### src/rtl/ahb_pkg.sv
// ---------------------------------------------------------------------------
// ahb_pkg
//
// Shared AHB definitions used by the response multiplexer and default slave.
//   - AHB_DATA_BITS : data bus width (defaults to 32 if not set by the build)
//   - htrans_e      : master transfer type encoding
//   - hresp_e       : slave response encoding
//   - SLV_*         : bit positions of each slave inside the select vector
//   - SEL_*         : one-hot select vectors for each slave
//   - helpers       : one-hot test and "does this transfer carry data" test
// ---------------------------------------------------------------------------
`ifndef AHB_DATA_BITS
`define AHB_DATA_BITS 32
`endif

package ahb_pkg;

  typedef enum logic [1:0] {
    HTRANS_IDLE   = 2'b00,
    HTRANS_BUSY   = 2'b01,
    HTRANS_NONSEQ = 2'b10,
    HTRANS_SEQ    = 2'b11
  } htrans_e;

  typedef enum logic [1:0] {
    HRESP_OKAY  = 2'b00,
    HRESP_ERROR = 2'b01,
    HRESP_RETRY = 2'b10,
    HRESP_SPLIT = 2'b11
  } hresp_e;

  // Bit positions inside the {S2, S1, DEF} select vector.
  localparam int SLV_DEF   = 0;
  localparam int SLV_S1    = 1;
  localparam int SLV_S2    = 2;
  localparam int SLV_COUNT = 3;

  typedef logic [SLV_COUNT-1:0] slv_sel_t;

  localparam slv_sel_t SEL_DEF = slv_sel_t'(1 << SLV_DEF);
  localparam slv_sel_t SEL_S1  = slv_sel_t'(1 << SLV_S1);
  localparam slv_sel_t SEL_S2  = slv_sel_t'(1 << SLV_S2);

  // Exactly one bit set: non-zero, and clearing the lowest set bit leaves zero.
  function automatic logic isOneHot(input slv_sel_t sel);
    return (sel != '0) && ((sel & (sel - slv_sel_t'(1))) == '0);
  endfunction

  // NONSEQ and SEQ are the only transfer types that need a real response.
  function automatic logic isActiveTrans(input logic [1:0] trans);
    return (trans == HTRANS_NONSEQ) || (trans == HTRANS_SEQ);
  endfunction

endpackage

### src/rtl/ahb_default_slave.sv
// ---------------------------------------------------------------------------
// ahb_default_slave
//
// Answers accesses that the address decoder could not map to a real slave.
// IDLE/BUSY transfers get a zero-wait OKAY; NONSEQ/SEQ transfers get the
// two-cycle ERROR response (ERROR with HREADYOUT low, then ERROR with
// HREADYOUT high), and a back-to-back unmapped transfer restarts the pair.
//
// Ports:
//   HCLK       in   system clock, rising edge
//   HRESET     in   asynchronous active-high reset
//   HSEL       in   this slave is addressed by the current address phase
//   HTRANS[1:0] in  master transfer type
//   HREADY     in   bus-wide HREADY (address phase completes when high)
//   HREADYOUT  out  this slave's ready
//   HRESP[1:0] out  this slave's response
// ---------------------------------------------------------------------------
module ahb_default_slave
  import ahb_pkg::*;
(
  input  logic       HCLK,
  input  logic       HRESET,
  input  logic       HSEL,
  input  logic [1:0] HTRANS,
  input  logic       HREADY,
  output logic       HREADYOUT,
  output logic [1:0] HRESP
);

  localparam logic [1:0] DS_IDLE = 2'd0;
  localparam logic [1:0] DS_ERR1 = 2'd1;
  localparam logic [1:0] DS_ERR2 = 2'd2;

  logic [1:0] state_q;
  logic [1:0] state_d;
  logic       unmappedStart;

  // An unmapped transfer only starts when its address phase actually
  // completes, i.e. the bus is ready at this edge.
  assign unmappedStart = HSEL && isActiveTrans(HTRANS) && HREADY;

  // ERR1 always advances to ERR2 because this slave itself holds HREADY low
  // in ERR1. ERR2 already drives HREADY high, so the next address phase
  // completes there and is evaluated exactly like one from IDLE.
  always_comb begin
    state_d = state_q;
    case (state_q)
      DS_IDLE: state_d = unmappedStart ? DS_ERR1 : DS_IDLE;
      DS_ERR1: state_d = DS_ERR2;
      DS_ERR2: state_d = unmappedStart ? DS_ERR1 : DS_IDLE;
      default: state_d = DS_IDLE;
    endcase
  end

  // State register; reset abandons any ERROR sequence in progress.
  always_ff @(posedge HCLK or posedge HRESET) begin
    if (HRESET) begin
      state_q <= DS_IDLE;
    end else begin
      state_q <= state_d;
    end
  end

  // Moore outputs; the unused encoding behaves like IDLE.
  always_comb begin
    HREADYOUT = 1'b1;
    HRESP     = HRESP_OKAY;
    case (state_q)
      DS_ERR1: begin
        HREADYOUT = 1'b0;
        HRESP     = HRESP_ERROR;
      end
      DS_ERR2: begin
        HREADYOUT = 1'b1;
        HRESP     = HRESP_ERROR;
      end
      default: begin
        HREADYOUT = 1'b1;
        HRESP     = HRESP_OKAY;
      end
    endcase
  end

endmodule

### src/rtl/ahb_resp_mux.sv
// ---------------------------------------------------------------------------
// ahb_resp_mux
//
// AHB slave-to-master response multiplexer. The decoder's slave selects are
// captured into a one-hot data-phase select (dsel) whenever the bus is ready;
// dsel then steers the owning slave's HRDATA/HREADY/HRESP to the master for
// the whole data phase. Unmapped accesses are answered by the embedded
// default slave (ahb_default_slave).
//
// Parameters:
//   DEF_RDATA   read data shown while the default slave owns the data phase
//
// Ports:
//   HCLK, HRESET             clock and asynchronous active-high reset
//   HSELDefault/HSEL_S1/_S2  decoder selects for the current address phase
//   HTRANS[1:0]              master transfer type
//   HRDATA_S1/_S2            slave read data
//   HREADY_S1/_S2            slave HREADYOUT
//   HRESP_S1/_S2             slave responses
//   HRDATA, HREADY, HRESP    muxed response to the master (HREADY also
//                            goes to every slave)
//   SEL_ERR                  sticky flag: a non-one-hot select was seen
//
// Build option:
//   AHB_RESP_MUX_SELCHK_EN   when defined, non-one-hot selects are routed to
//                            the default slave and raise SEL_ERR; otherwise
//                            selects are trusted and SEL_ERR is tied low.
// ---------------------------------------------------------------------------
`ifndef AHB_DATA_BITS
`define AHB_DATA_BITS 32
`endif

module ahb_resp_mux
  import ahb_pkg::*;
#(
  parameter logic [`AHB_DATA_BITS-1:0] DEF_RDATA = '0
) (
  input  logic                      HCLK,
  input  logic                      HRESET,
  input  logic                      HSELDefault,
  input  logic                      HSEL_S1,
  input  logic                      HSEL_S2,
  input  logic [1:0]                HTRANS,
  input  logic [`AHB_DATA_BITS-1:0] HRDATA_S1,
  input  logic [`AHB_DATA_BITS-1:0] HRDATA_S2,
  input  logic                      HREADY_S1,
  input  logic                      HREADY_S2,
  input  logic [1:0]                HRESP_S1,
  input  logic [1:0]                HRESP_S2,
  output logic [`AHB_DATA_BITS-1:0] HRDATA,
  output logic                      HREADY,
  output logic [1:0]                HRESP,
  output logic                      SEL_ERR
);

  slv_sel_t                  rawSel;
  slv_sel_t                  loadSel;
  slv_sel_t                  dsel_q;
  slv_sel_t                  dsel_d;
  logic                      defSel;
  logic                      defReady;
  logic [1:0]                defResp;
  logic                      busReady;
  logic [`AHB_DATA_BITS-1:0] muxData;
  logic [1:0]                muxResp;

  assign rawSel = {HSEL_S2, HSEL_S1, HSELDefault};

`ifdef AHB_RESP_MUX_SELCHK_EN
  logic selBad;
  logic selErr_q;
  logic selErr_d;

  // A broken select vector is turned into an unmapped access so the master
  // sees an ERROR instead of a mix of slave outputs.
  assign selBad  = !isOneHot(rawSel);
  assign loadSel = selBad ? SEL_DEF : rawSel;
  assign defSel  = HSELDefault || selBad;

  // The check only counts at edges where the address phase completes; the
  // flag then stays set until reset.
  always_comb begin
    selErr_d = selErr_q || (busReady && selBad);
  end

  always_ff @(posedge HCLK or posedge HRESET) begin
    if (HRESET) begin
      selErr_q <= 1'b0;
    end else begin
      selErr_q <= selErr_d;
    end
  end

  assign SEL_ERR = selErr_q;
`else
  assign loadSel = rawSel;
  assign defSel  = HSELDefault;
  assign SEL_ERR = 1'b0;
`endif

  // The pipelined address phase is only accepted when the current data phase
  // finishes, so dsel holds through wait states.
  always_comb begin
    dsel_d = busReady ? loadSel : dsel_q;
  end

  // Out of reset the default slave owns the bus, which yields an idle OKAY.
  always_ff @(posedge HCLK or posedge HRESET) begin
    if (HRESET) begin
      dsel_q <= SEL_DEF;
    end else begin
      dsel_q <= dsel_d;
    end
  end

  ahb_default_slave u_defaultSlave (
    .HCLK      (HCLK),
    .HRESET    (HRESET),
    .HSEL      (defSel),
    .HTRANS    (HTRANS),
    .HREADY    (busReady),
    .HREADYOUT (defReady),
    .HRESP     (defResp)
  );

  // Response steering from the registered select only, so slave inputs reach
  // the master with no added latency. Anything other than S1 or S2 falls
  // back to the default slave.
  always_comb begin
    muxData  = DEF_RDATA;
    busReady = defReady;
    muxResp  = defResp;
    if (dsel_q[SLV_S1]) begin
      muxData  = HRDATA_S1;
      busReady = HREADY_S1;
      muxResp  = HRESP_S1;
    end else if (dsel_q[SLV_S2]) begin
      muxData  = HRDATA_S2;
      busReady = HREADY_S2;
      muxResp  = HRESP_S2;
    end
  end

  assign HRDATA = muxData;
  assign HREADY = busReady;
  assign HRESP  = muxResp;

endmodule

### config.mk
export PLATFORM = asap7
export DESIGN_NAME = ahb_resp_mux
export DESIGN_NICKNAME = d
export VERILOG_FILES = /design/src/rtl/ahb_pkg.sv /design/src/rtl/ahb_default_slave.sv /design/src/rtl/ahb_resp_mux.sv
export SDC_FILE = /design/constraint.sdc
export NUM_CORES = 1
export LEC_CHECK = 0
export BUFFER_PORTS_ARGS = -buffer_cell BUFx3_ASAP7_75t_R
export CELL_PAD_IN_SITES_DETAIL_PLACEMENT = 0
export CELL_PAD_IN_SITES_GLOBAL_PLACEMENT = 2
export CORE_ASPECT_RATIO = 1.4
export CORE_UTILIZATION = 13
export CORNER = TC
export CTS_CLUSTER_DIAMETER = 15
export CTS_CLUSTER_SIZE = 14
export DETAILED_ROUTE_END_ITERATION = 10
export PLACE_DENSITY = 0.77
export SLEW_MARGIN = 25
export SYNTH_ARGS = -nofsm -noshare
export SYNTH_HDL_FRONTEND = slang
export SYNTH_SLANG_ARGS = --single-unit
### constraint.sdc
# times in ps, capacitances in fF
create_clock -name HCLK -period 190 [get_ports HCLK]
set_input_delay 38 -clock HCLK [delete_from_list [all_inputs] [get_ports HCLK]]
set_output_delay 38 -clock HCLK [all_outputs]
set_load 10 [all_outputs]
==> results of run 1 <==
[timing repair]
item	4_1_cts	5_1_grt
endpoints found under the hold margin	0	0
setup buffers	4	0
pin swaps	4	2
gates resized for setup	78	2
cloned	2	0
setup endpoints to repair	36	37
[routing by layer]
layer	vias up	track usage [%]	share of wire, %	routed length, µm
M3	126	9.00	42	191
M6	0	0	0	0
M5	0	3.15	11	49
M4	51	2.54	13	61
M7	-	0	0	0
M1	536	-	-	-
M2	600	8.76	33	152
[layout make-up]
cell class / instances / area (µm²) / share of cell area (%)
well taps: 76 / 2.22 / 8.77
flip-flops and latches: 4 / 1.52 / 6.00
inverters: 5 / 0.321 / 1.27
clock buffers: 3 / 0.219 / 0.865
repair buffers: 125 / 13.3 / 52.6
multi-input cells: 56 / 7.49 / 29.6
tie cells: 5 / 0.219 / 0.865
[cells by family (layout without fill, tap and decap cells)]
kind of cell    count (synthesis)  in the layout  share of synthesized area [%]
other cells                     2              5                          0.873
flops                           4              4                           15.1
xor+xnor                        1              1                           1.60
compound gates                 43             43                           60.3
buf+inv                        13            133                           11.9
simple gates                   11             12                           10.2
[per-stage QoR]
stage	TNS, ps	setup WS (ps)	cell area (µm²)
3_5_place_dp	-1497	-44.7	22.2
3_3_place_gp	-1450	-43.3	22.2
6_report	-2135	-67.7	25.3
4_1_cts	-2158	-68.8	25.2
2_1_floorplan	-1212	-35.4	10.2
5_1_grt	-2426	-75.8	25.3
[synthesized netlist by cell type]
cell type	number
OA31x2	2
OA21x2	5
INVx4	1
NAND2x1	1
TIEHIx1	1
XOR2x2	1
INVx1	3
TIELOx1	1
AO22x2	30
AND3x1	2
BUFx2	1
NOR2x1	2
AO21x1	2
AO22x1	3
OA33x2	1
INVx2	1
DFFASRHQNx1	4
AND2x4	1
OR3x1	2
BUFx3	3
AND2x2	1
BUFx6f	4
OR2x2	2
[registers in the layout, indices dropped and copies added, names as in the netlist]
register	count
dsel_q	2
u_defaultSlave.state_q	2
[worst paths after layout]
check,slack (ps),startpoint,cells after the start,endpoint
min in group HCLK,34,HTRANS[1],3,u_defaultSlave.state_q[0]
worst min-delay path,6,HRESET,2,u_defaultSlave.state_q[0]
worst max-delay path,-68,dsel_q[2],4,HREADY
worst min register to register,82,u_defaultSlave.state_q[0],2,u_defaultSlave.state_q[1]
max in group asynchronous,171,HRESET,2,dsel_q[1]
worst max register to register,-6,dsel_q[2],5,dsel_q[1]
[critical path, stage by stage (launching register included)]
cell	delay (ps)
DFFASRHQNx1	76
OA21x2	32
OA31x2	29
OR2x6	28
BUFx12f	20
[power groups by stage]
stage	clock (µW)	sequential, µW	combinational (µW)
5_1_grt	27.5	27.6	446
3_5_place_dp	0	29.0	367
6_report	25.7	27.3	434
4_1_cts	26.0	27.4	436
2_1_floorplan	0	30.7	261
3_3_place_gp	0	28.8	367
==> insert_results.sql, run 1 <==
INSERT INTO impl_metrics (metric_group, metric, value, unit) VALUES
('status', 'status', 'complete, but fails checks', ''),
('status', 'violated_checks', 'setup timing', ''),
('pwr', 'power.share.sequential', '5.6', '%'),
('cts', 'clock_path_buffers', '2', ''),
('cts', 'cts_inserted_buffers', '3', ''),
('drt', 'drt_drc_violations_left', '0', ''),
('sta', 'layout_worst_path_cycle_share', '136', '%'),
('placed_design', 'placement.io_buffers', '110', ''),
('pwr', 'power.share.switching', '50.5', '%'),
('synth', 'post_synth.cell_area_avg', '0.135', 'µm²'),
('pwr', 'peakVddDrop', '0.00256', 'V'),
('pwr', 'net-switching-power', '246', 'µW'),
('setup_path', 'endpoint_kind', 'primary output', ''),
('setup_path', 'arrival', '220', 'ps'),
('sta', 'timing.final.hold_violations', '0', ''),
('sta', 'worst-slew-pin-transition', '52.9', 'ps'),
('synth', 'synth-seq-cells', '4', ''),
('sta', 'grt_setup_unrepaired', 'true', ''),
('sta', 'fin_crit', '258', 'ps'),
('floorplanning', 'boundaryPins', '113', ''),
('sta', 'fin_ws', '-67.7', 'ps'),
('synth', 'synth_cell_types', '23', ''),
('pwr', 'power.combinational.fraction', '89.1', '%'),
('global_route', 'globalRouteTotalUtil', '4.74', '%'),
('finish', 'antenna_cells', '0', ''),
('pwr', 'totalPowerFinal', '487', 'µW'),
('setup_path', 'cp.required', '152', 'ps'),
('placed_design', 'gp_congestion', '0.508', ''),
('floorplanning', 'num_rows', '38', ''),
('cts', 'number_of_h_tree_branching_levels', '1', ''),
('finish', 'post-route-util', '33.6', '%'),
('flow_run', 'max_cap_violations', '0', ''),
('cts', 'clock-root-buffer', 'BUFx2', ''),
('finish', 'mostFrequentLayoutCell', 'BUFx3', ''),
('global_route', 'pin_count_of_the_biggest_net_entering_global_routing', '18', ''),
('finish', 'drive_above_1_share', '88.4', '%'),
('synth', 'synth-warning-count', '1', ''),
('cts', 'cts_sinks', '4', ''),
('sta', 'skew', '1.70', 'ps'),
('finish', 'area.growth.synth_to_final', '152', '%'),
('sta', 'drv_slew', '0', ''),
('floorplanning', 'die_h', '12.4', 'µm'),
('pwr', 'power.density_cell_area', '19300', 'nW/µm²'),
('finish', 'layout_common_cells', 'BUFx3 (86), BUFx6f (37), AO22x2 (30)', ''),
('worst_hold_path', 'worstHoldPathType', 'primary input to async pin', ''),
('setup_path', 'critPathKind', 'flip-flop to primary output', ''),
('pwr', 'power.clock.fraction', '5.3', '%'),
('global_route', 'grt_pass1_wl', '706', 'µm'),
('cts', 'path_clk_slew', '10', 'ps'),
('drt', 'drt_pass1_iterations', '2', ''),
('placed_design', 'place.detailed.instances', '266', ''),
('floorplanning', 'start_util', '13.3', '%'),
('setup_path', 'crit_path_start_kind', 'flip-flop', ''),
('finish', 'final.fill_count', '370', ''),
('synth', 'syn_inst', '74', ''),
('finish', 'final_non_filler_cell_total', '274', ''),
('cts', 'cts_tree', 'done', ''),
('drt', 'dr_total_vias', '1313', ''),
('cts', 'clock_latency', '34', 'ps'),
('drt', 'drtAntennaViolNets', '0', ''),
('sta', 'timing.final.setup_violations', '36', ''),
('drt', 'wl', '455', 'µm'),
('sta', 'clock.fmax', '3880', 'MHz'),
('synth', 'netlist.area_leader.share', '43.7', '%'),
('synth', 'netlist_area', '10.0', 'µm²'),
('global_route', 'grt_pass1_vias', '1469', ''),
('sta', 'timing.hold.ws', '6.23', 'ps'),
('global_route', 'grt_overflow_total', '0', ''),
('floorplanning', 'die-width', '9.42', 'µm'),
('finish', 'final_nets', '277', ''),
('drt', 'vias_per_cell', '4.79', ''),
('pwr', 'power.static_leakage', '0.0242', 'µW'),
('synth', 'ys_seq_area_share', '15.1', '%'),
('drt', 'drt_first_iter_violations', '6', ''),
('setup_path', 'critPathMaxFanout', '4', ''),
('placed_design', 'place_hpwl', '381', 'µm'),
('synth', 'synth.area.top_cells', 'AO22x2 (44%), DFFASRHQNx1 (15%), BUFx6f (5.8%)', ''),
('floorplanning', 'design.core.area', '75.3', 'µm²'),
('pwr', 'internal-power', '241', 'µW'),
('synth', 'post-synth-top-area-cell', 'AO22x2', ''),
('floorplanning', 'die-area', '117', 'µm²'),
('drt', 'avgRoutedWirePerCell', '1.66', 'µm'),
('cts', 'post_cts_hold_buffer_count', '0', ''),
('sta', 'timing.max_slew.rel_slack', '83.5', '%');
Power figures use the tool's default switching activity.
==> run 2, diff against run 1 <==
PLACE_DENSITY = not set   (was 0.77)
PLACE_DENSITY_LB_ADDON = 0.1   (was not set)
==> run 2 against run 1 <==
The run still ends with setup timing unresolved; highest routed layer unchanged; register-to-register slack better by 3 ps; clock skew fell by 0.63 ps; worst hold slack worse by 0.58 ps; count of clock-buffer cells in the layout unchanged; maximum frequency is essentially flat; power is 1.8% higher; largest power group unchanged; non-clock buffer count down 4; design area increased by 0.46%; cell count is 1.1% lower; global-route usage grew 0.33 points.
==> insert_results.sql, run 2 (synthesis gave the netlist of run 1 again) <==
INSERT INTO impl_metrics (metric_group, metric, value, unit) VALUES
('setup_path', 'arrival', '220', 'ps'),
('pwr', 'power.clock.fraction', '5.1', '%'),
('pwr', 'internal-power', '247', 'µW'),
('sta', 'drv_slew', '0', ''),
('placed_design', 'place.detailed.instances', '264', ''),
('drt', 'drt_pass1_iterations', '2', ''),
('placed_design', 'placement.io_buffers', '110', ''),
('finish', 'largestRegisters', 'dsel_q (2), u_defaultSlave.state_q (2)', ''),
('setup_path', 'rrSetupSlack', '-3', 'ps'),
('sta', 'timing.max_slew.rel_slack', '83.3', '%'),
('setup_path', 'worstSetupEndpoint', 'HRDATA[5]', ''),
('floorplanning', 'start_util', '13.3', '%'),
('sta', 'grt_setup_unrepaired', 'true', ''),
('placed_design', 'placement.cell_area', '22.1', 'µm²'),
('worst_hold_path', 'worstHoldPathType', 'primary input to async pin', ''),
('drt', 'drt_drc_violations_left', '0', ''),
('status', 'violated_checks', 'setup timing', ''),
('sta', 'timing.final.hold_violations', '0', ''),
('setup_path', 'cp_slowest_stage_delay', '73', 'ps'),
('setup_path', 'critPathKind', 'flip-flop to primary output', ''),
('cts', 'cts_tree', 'done', ''),
('finish', 'layout_common_cells', 'BUFx3 (79), BUFx6f (39), AO22x2 (33)', ''),
('placed_design', 'place_hpwl', '420', 'µm'),
('setup_path', 'worstReg2RegStart', 'dsel_q[2]', ''),
('finish', 'final.fill_count', '367', ''),
('global_route', 'grt_pass1_vias', '1498', ''),
('floorplanning', 'boundaryPins', '113', ''),
('pwr', 'peakVddDrop', '0.00248', 'V'),
('finish', 'area.growth.synth_to_final', '154', '%'),
('sta', 'fin_ws', '-67.8', 'ps'),
('cts', 'clock-root-buffer', 'BUFx2', ''),
('sta', 'fin_crit', '258', 'ps'),
('global_route', 'pin_count_of_the_biggest_net_entering_global_routing', '18', ''),
('sta', 'clock.fmax', '3880', 'MHz'),
('pwr', 'power.share.sequential', '5.5', '%'),
('floorplanning', 'num_rows', '38', ''),
('finish', 'antenna_cells', '0', ''),
('floorplanning', 'design.core.area', '75.3', 'µm²'),
('setup_path', 'crit_path_start_kind', 'flip-flop', ''),
('setup_path', 'critical_path.reg2reg.endpoint', 'dsel_q[1]', ''),
('finish', 'final_nets', '274', ''),
('finish', 'drive_above_1_share', '89.7', '%'),
('setup_path', 'cp_slowest_cell', 'DFFASRHQNx1', ''),
('flow_run', 'max_cap_violations', '0', ''),
('pwr', 'net-switching-power', '248', 'µW'),
('sta', 'worst-slew-pin-transition', '53.5', 'ps'),
('cts', 'path_clk_slew', '9', 'ps'),
('floorplanning', 'die-width', '9.42', 'µm'),
('finish', 'final_non_filler_cell_total', '271', ''),
('status', 'status', 'complete, but fails checks', ''),
('drt', 'wl', '498', 'µm'),
('pwr', 'power.static_leakage', '0.0246', 'µW'),
('drt', 'vias_per_cell', '5.18', ''),
('cts', 'number_of_h_tree_branching_levels', '1', ''),
('cts', 'cts_inserted_buffers', '3', ''),
('setup_path', 'cp.required', '152', 'ps'),
('sta', 'layout_worst_path_cycle_share', '136', '%'),
('pwr', 'power.density_cell_area', '19500', 'nW/µm²'),
('setup_path', 'cp_cell_sequence', 'INVx4, BUFx6f, AND2x4, AO22x2, BUFx6f', ''),
('cts', 'cts_sinks', '4', ''),
('sta', 'timing.final.setup_violations', '36', ''),
('cts', 'post_cts_hold_buffer_count', '0', ''),
('sta', 'skew', '1.07', 'ps'),
('drt', 'drtAntennaViolNets', '0', ''),
('pwr', 'power.share.switching', '50.2', '%'),
('pwr', 'totalPowerFinal', '495', 'µW'),
('cts', 'clock_latency', '34', 'ps'),
('finish', 'mostFrequentLayoutCell', 'BUFx3', ''),
('drt', 'dr_total_vias', '1405', ''),
('drt', 'drt_first_iter_violations', '11', ''),
('global_route', 'grt_overflow_total', '0', ''),
('setup_path', 'r2r.worst_path.cells', '5', ''),
('global_route', 'grt_pass1_wl', '732', 'µm'),
('setup_path', 'endpoint_kind', 'primary output', ''),
('global_route', 'globalRouteTotalUtil', '5.07', '%'),
('cts', 'clock_path_buffers', '2', ''),
('floorplanning', 'die-area', '117', 'µm²'),
('setup_path', 'timing.critical_path.mode_cell', 'BUFx6f', ''),
('finish', 'post-route-util', '33.7', '%'),
('finish', 'stdcell_area', '25.4', 'µm²'),
('placed_design', 'gp_congestion', '0.545', ''),
('floorplanning', 'die_h', '12.4', 'µm'),
('drt', 'avgRoutedWirePerCell', '1.84', 'µm'),
('setup_path', 'critPathMaxFanout', '8', ''),
('pwr', 'power.combinational.fraction', '89.4', '%'),
('setup_path', 'crit_path_start', 'dsel_q[2]', '');
run 2: changes by cell type in the layout (fill, tap and decap cells not counted), moves of 2 or more:
cell    previous run  this run
AO22x1             3         0
AO22x2            30        33
BUFx3             86        79
BUFx6f            37        39
run 2: metal layers:
layer / routed length [µm] / track usage (%)
M2: 170 / 9.60
M3: 212 / 10.1
M4: 49 / 1.55
M5: 66 / 3.69
M6: 0 / 0
M7: 0 / 0
run 2: power by group through the flow:
stage / combinational (µW) / sequential [µW] / clock [µW]
floorplan: 261 / 30.7 / 0
global placement: 368 / 28.6 / 0
detailed placement: 368 / 28.8 / 0
CTS: 433 / 27.0 / 25.3
global route: 455 / 27.5 / 26.1
finish: 443 / 27.2 / 25.1
run 2: worst min path at each step:
stage | startpoint | end | slack [ps] | cells after the start
after floorplan | HRESET | dsel_q[1] | 25 | 1
after global placement | HRESET | dsel_q[2] | 42 | 2
after detailed placement | HRESET | dsel_q[1] | 42 | 2
after CTS | HRESET | dsel_q[1] | 6 | 2
after global routing | HRESET | dsel_q[2] | 7 | 2
final | HRESET | dsel_q[1] | 6 | 2
run 2: critical path, delay by kind of cell, from the launching register on:
family,cells,cell delay [ps]
compound gates,1,29
simple gates,1,23
flops,1,73
buf+inv,3,58
run 2: per-stage QoR:
stage               hold slack [ps]  TNS (ps)  worst slack (ps)
CTS                            6.07     -2139             -67.4
floorplan                      25.5     -1212             -35.4
detailed placement             42.3     -1372             -40.5
finish                         5.65     -2221             -67.8
global placement               42.3     -1296             -38.2
global route                   6.67     -2440             -73.3
run 2: layout make-up:
type | instances | area (µm²) | share of cell area, %
clock buffer | 3 | 0.219 | 0.861
tie | 5 | 0.219 | 0.861
sequential | 4 | 1.52 | 5.97
multi-input combinational | 57 | 7.68 | 30.3
timing repair buffer | 121 | 13.2 | 52.1
inverter | 5 | 0.306 | 1.21
tap | 76 | 2.22 | 8.73
run 2: repair_timing:
item	in CTS	in global routing
endpoints found under the setup margin	37	37
setup buffers	2	1
cloned	1	1
pin swaps	4	2
gates resized for setup	78	7
==> run 3, diff against run 2 <==
CORE_ASPECT_RATIO = 1.25   (was 1.4)
CORE_UTILIZATION = 15   (was 13)
clock period = 250 ps   (was 190 ps; I/O delays follow)
==> run 3 against run 2 <==
The flow still finishes with violations (setup timing); setup slack improved by 49 ps; largest power group unchanged; flip-flop and latch count did not move; design area fell by 4.3%.
==> insert_results.sql, run 3 (synthesis gave the netlist of run 1 again) <==
INSERT INTO impl_metrics (metric_group, metric, value, unit) VALUES
('setup_path', 'cp_slowest_cell', 'DFFASRHQNx1', ''),
('setup_path', 'crit_path_start_kind', 'flip-flop', ''),
('sta', 'timing.max_slew.rel_slack', '83.0', '%'),
('cts', 'cts_tree', 'done', ''),
('cts', 'cts_inserted_buffers', '3', ''),
('sta', 'timing.final.hold_violations', '0', ''),
('setup_path', 'timing.critical_path.mode_cell', 'BUFx6f', ''),
('status', 'status', 'complete, but fails checks', ''),
('setup_path', 'critical_path.top_delay_family', 'flip-flops', ''),
('finish', 'final_nets', '272', ''),
('drt', 'drt_drc_violations_left', '0', ''),
('cts', 'clock_latency', '34', 'ps'),
('cts', 'cts_sinks', '4', ''),
('worst_hold_path', 'worstHoldPathType', 'primary input to async pin', ''),
('floorplanning', 'num_rows', '33', ''),
('setup_path', 'cp_num_buf_inv', '3', ''),
('pwr', 'peakVddDrop', '0.00142', 'V'),
('floorplanning', 'design.core.area', '64.5', 'µm²'),
('status', 'violated_checks', 'setup timing', ''),
('cts', 'clock-root-buffer', 'BUFx2', ''),
('global_route', 'grt_overflow_total', '0', ''),
('setup_path', 'critPathMaxFanout', '4', ''),
('cts', 'path_clk_slew', '9', 'ps'),
('setup_path', 'cp.required', '200', 'ps'),
('floorplanning', 'die-width', '9.31', 'µm'),
('setup_path', 'arrival', '219', 'ps'),
('finish', 'mostFrequentLayoutCell', 'BUFx3', ''),
('placed_design', 'gp_congestion', '0.507', ''),
('placed_design', 'place_hpwl', '382', 'µm'),
('finish', 'stdcell_area', '24.3', 'µm²'),
('finish', 'largestRegisters', 'dsel_q (2), u_defaultSlave.state_q (2)', ''),
('placed_design', 'placement.cell_area', '21.5', 'µm²'),
('finish', 'antenna_cells', '0', ''),
('setup_path', 'cp_slowest_stage_delay', '76', 'ps'),
('drt', 'dr_total_vias', '1335', ''),
('drt', 'wl', '458', 'µm'),
('cts', 'number_of_h_tree_branching_levels', '1', ''),
('setup_path', 'critPathKind', 'flip-flop to primary output', ''),
('global_route', 'grt_pass1_wl', '697', 'µm'),
('floorplanning', 'start_util', '15.5', '%'),
('floorplanning', 'boundaryPins', '113', ''),
('sta', 'skew', '1.06', 'ps'),
('flow_run', 'max_cap_violations', '0', ''),
('pwr', 'totalPowerFinal', '361', 'µW'),
('finish', 'layout_common_cells', 'BUFx3 (82), BUFx6f (38), AO22x2 (33)', ''),
('sta', 'fin_ws', '-18.9', 'ps'),
('global_route', 'grt_pass1_vias', '1392', ''),
('sta', 'fin_crit', '269', 'ps'),
('drt', 'vias_per_cell', '5.15', ''),
('setup_path', 'rrSetupSlack', '55', 'ps'),
('placed_design', 'placement.io_buffers', '110', ''),
('cts', 'clock_path_buffers', '2', ''),
('sta', 'timing.final.setup_violations', '35', ''),
('drt', 'drt_pass1_iterations', '2', ''),
('floorplanning', 'die-area', '104', 'µm²'),
('global_route', 'pin_count_of_the_biggest_net_entering_global_routing', '26', ''),
('setup_path', 'cp_cell_sequence', 'INVx4, BUFx6f, OA31x2, OR2x2, BUFx6f', ''),
('finish', 'area.growth.synth_to_final', '143', '%'),
('pwr', 'power.density_cell_area', '14800', 'nW/µm²'),
('pwr', 'power.static_leakage', '0.0234', 'µW'),
('sta', 'clock.fmax', '3720', 'MHz'),
('drt', 'avgRoutedWirePerCell', '1.77', 'µm'),
('sta', 'worst-slew-pin-transition', '54.3', 'ps'),
('sta', 'drv_slew', '0', ''),
('sta', 'grt_setup_unrepaired', 'true', ''),
('drt', 'drtAntennaViolNets', '0', ''),
('cts', 'post_cts_hold_buffer_count', '0', ''),
('finish', 'drive_above_1_share', '89.1', '%'),
('drt', 'drt_first_iter_violations', '8', ''),
('sta', 'layout_worst_path_cycle_share', '108', '%'),
('floorplanning', 'die_h', '11.1', 'µm'),
('finish', 'final.fill_count', '341', ''),
('global_route', 'globalRouteTotalUtil', '5.35', '%'),
('setup_path', 'endpoint_kind', 'primary output', '');
run 3: cell count changes in the layout (fill, tap and decap cells not counted), sizes merged:
cell  change
AND2      -1
BUF       -1
run 3: per-stage QoR:
stage                     util [%]  hold slack (ps)  TNS, ps  setup slack [ps]  std cells
after floorplan                  -             37.5        0              11.3         77
after global placement        33.4             54.7        0              7.01        253
after detailed placement      33.4             55.2        0              7.10        253
after CTS                     37.7             19.6     -481             -20.2        259
after global routing          37.7             20.1     -796             -29.3        259
final                         37.7             19.0     -443             -18.9        259
run 3: worst register-to-register path, stage delays in order, from the launching register on:
cell and delay [ps]:
DFFASRHQNx1 76, INVx4 18, BUFx6f 20, BUFx3 17
OA31x2 27, OA21x2 20
run 3: cell type report:
cell class	instances	area, µm²	area share (%)
Clock buffer	3	0.219	0.900
Inverter	5	0.277	1.14
Multi-Input combinational cell	56	7.44	30.6
Sequential cell	4	1.52	6.24
Tap cell	66	1.92	7.92
Tie cell	5	0.219	0.900
Timing Repair Buffer	120	12.7	52.3
run 3: what timing repair did:
item,4_1_cts,5_1_grt
cloned,1,0
resized for setup,76,0
setup buffers,2,0
pin swaps,2,0
endpoints found under the setup margin,35,35
run 3: path summary, 6_finish.rpt:
check,start,end,depth (start not counted)
worst min-delay path,HRESET,dsel_q[2],2
min in group HCLK,HTRANS[1],u_defaultSlave.state_q[0],3
worst min register to register,u_defaultSlave.state_q[0],u_defaultSlave.state_q[1],2
worst max-delay path,dsel_q[2],HREADY,5
max in group asynchronous,HRESET,u_defaultSlave.state_q[1],2
worst max register to register,dsel_q[2],dsel_q[1],5
run 3: per-layer routing:
layer	wire length, µm	part of all wire, %	up-vias	global-route usage [%]
M6	0	0	0	0
M7	0	0	-	0
M2	149	33	623	9.86
M5	54	12	0	3.44
M4	45	9.8	65	2.28
M1	-	-	526	-
M3	208	45	121	10.7
run 3: report_power, final:
| part | switching, µW | total [µW] | leakage, µW | internal, µW |
|---|---|---|---|---|
| Clock | 6.88 | 18.9 | 0.000205 | 12.0 |
| Combinational | 175 | 321 | 0.0225 | 146 |
| Sequential | 2.70 | 20.7 | 0.000671 | 18.0 |
| Total | 184 | 361 | 0.0234 | 176 |
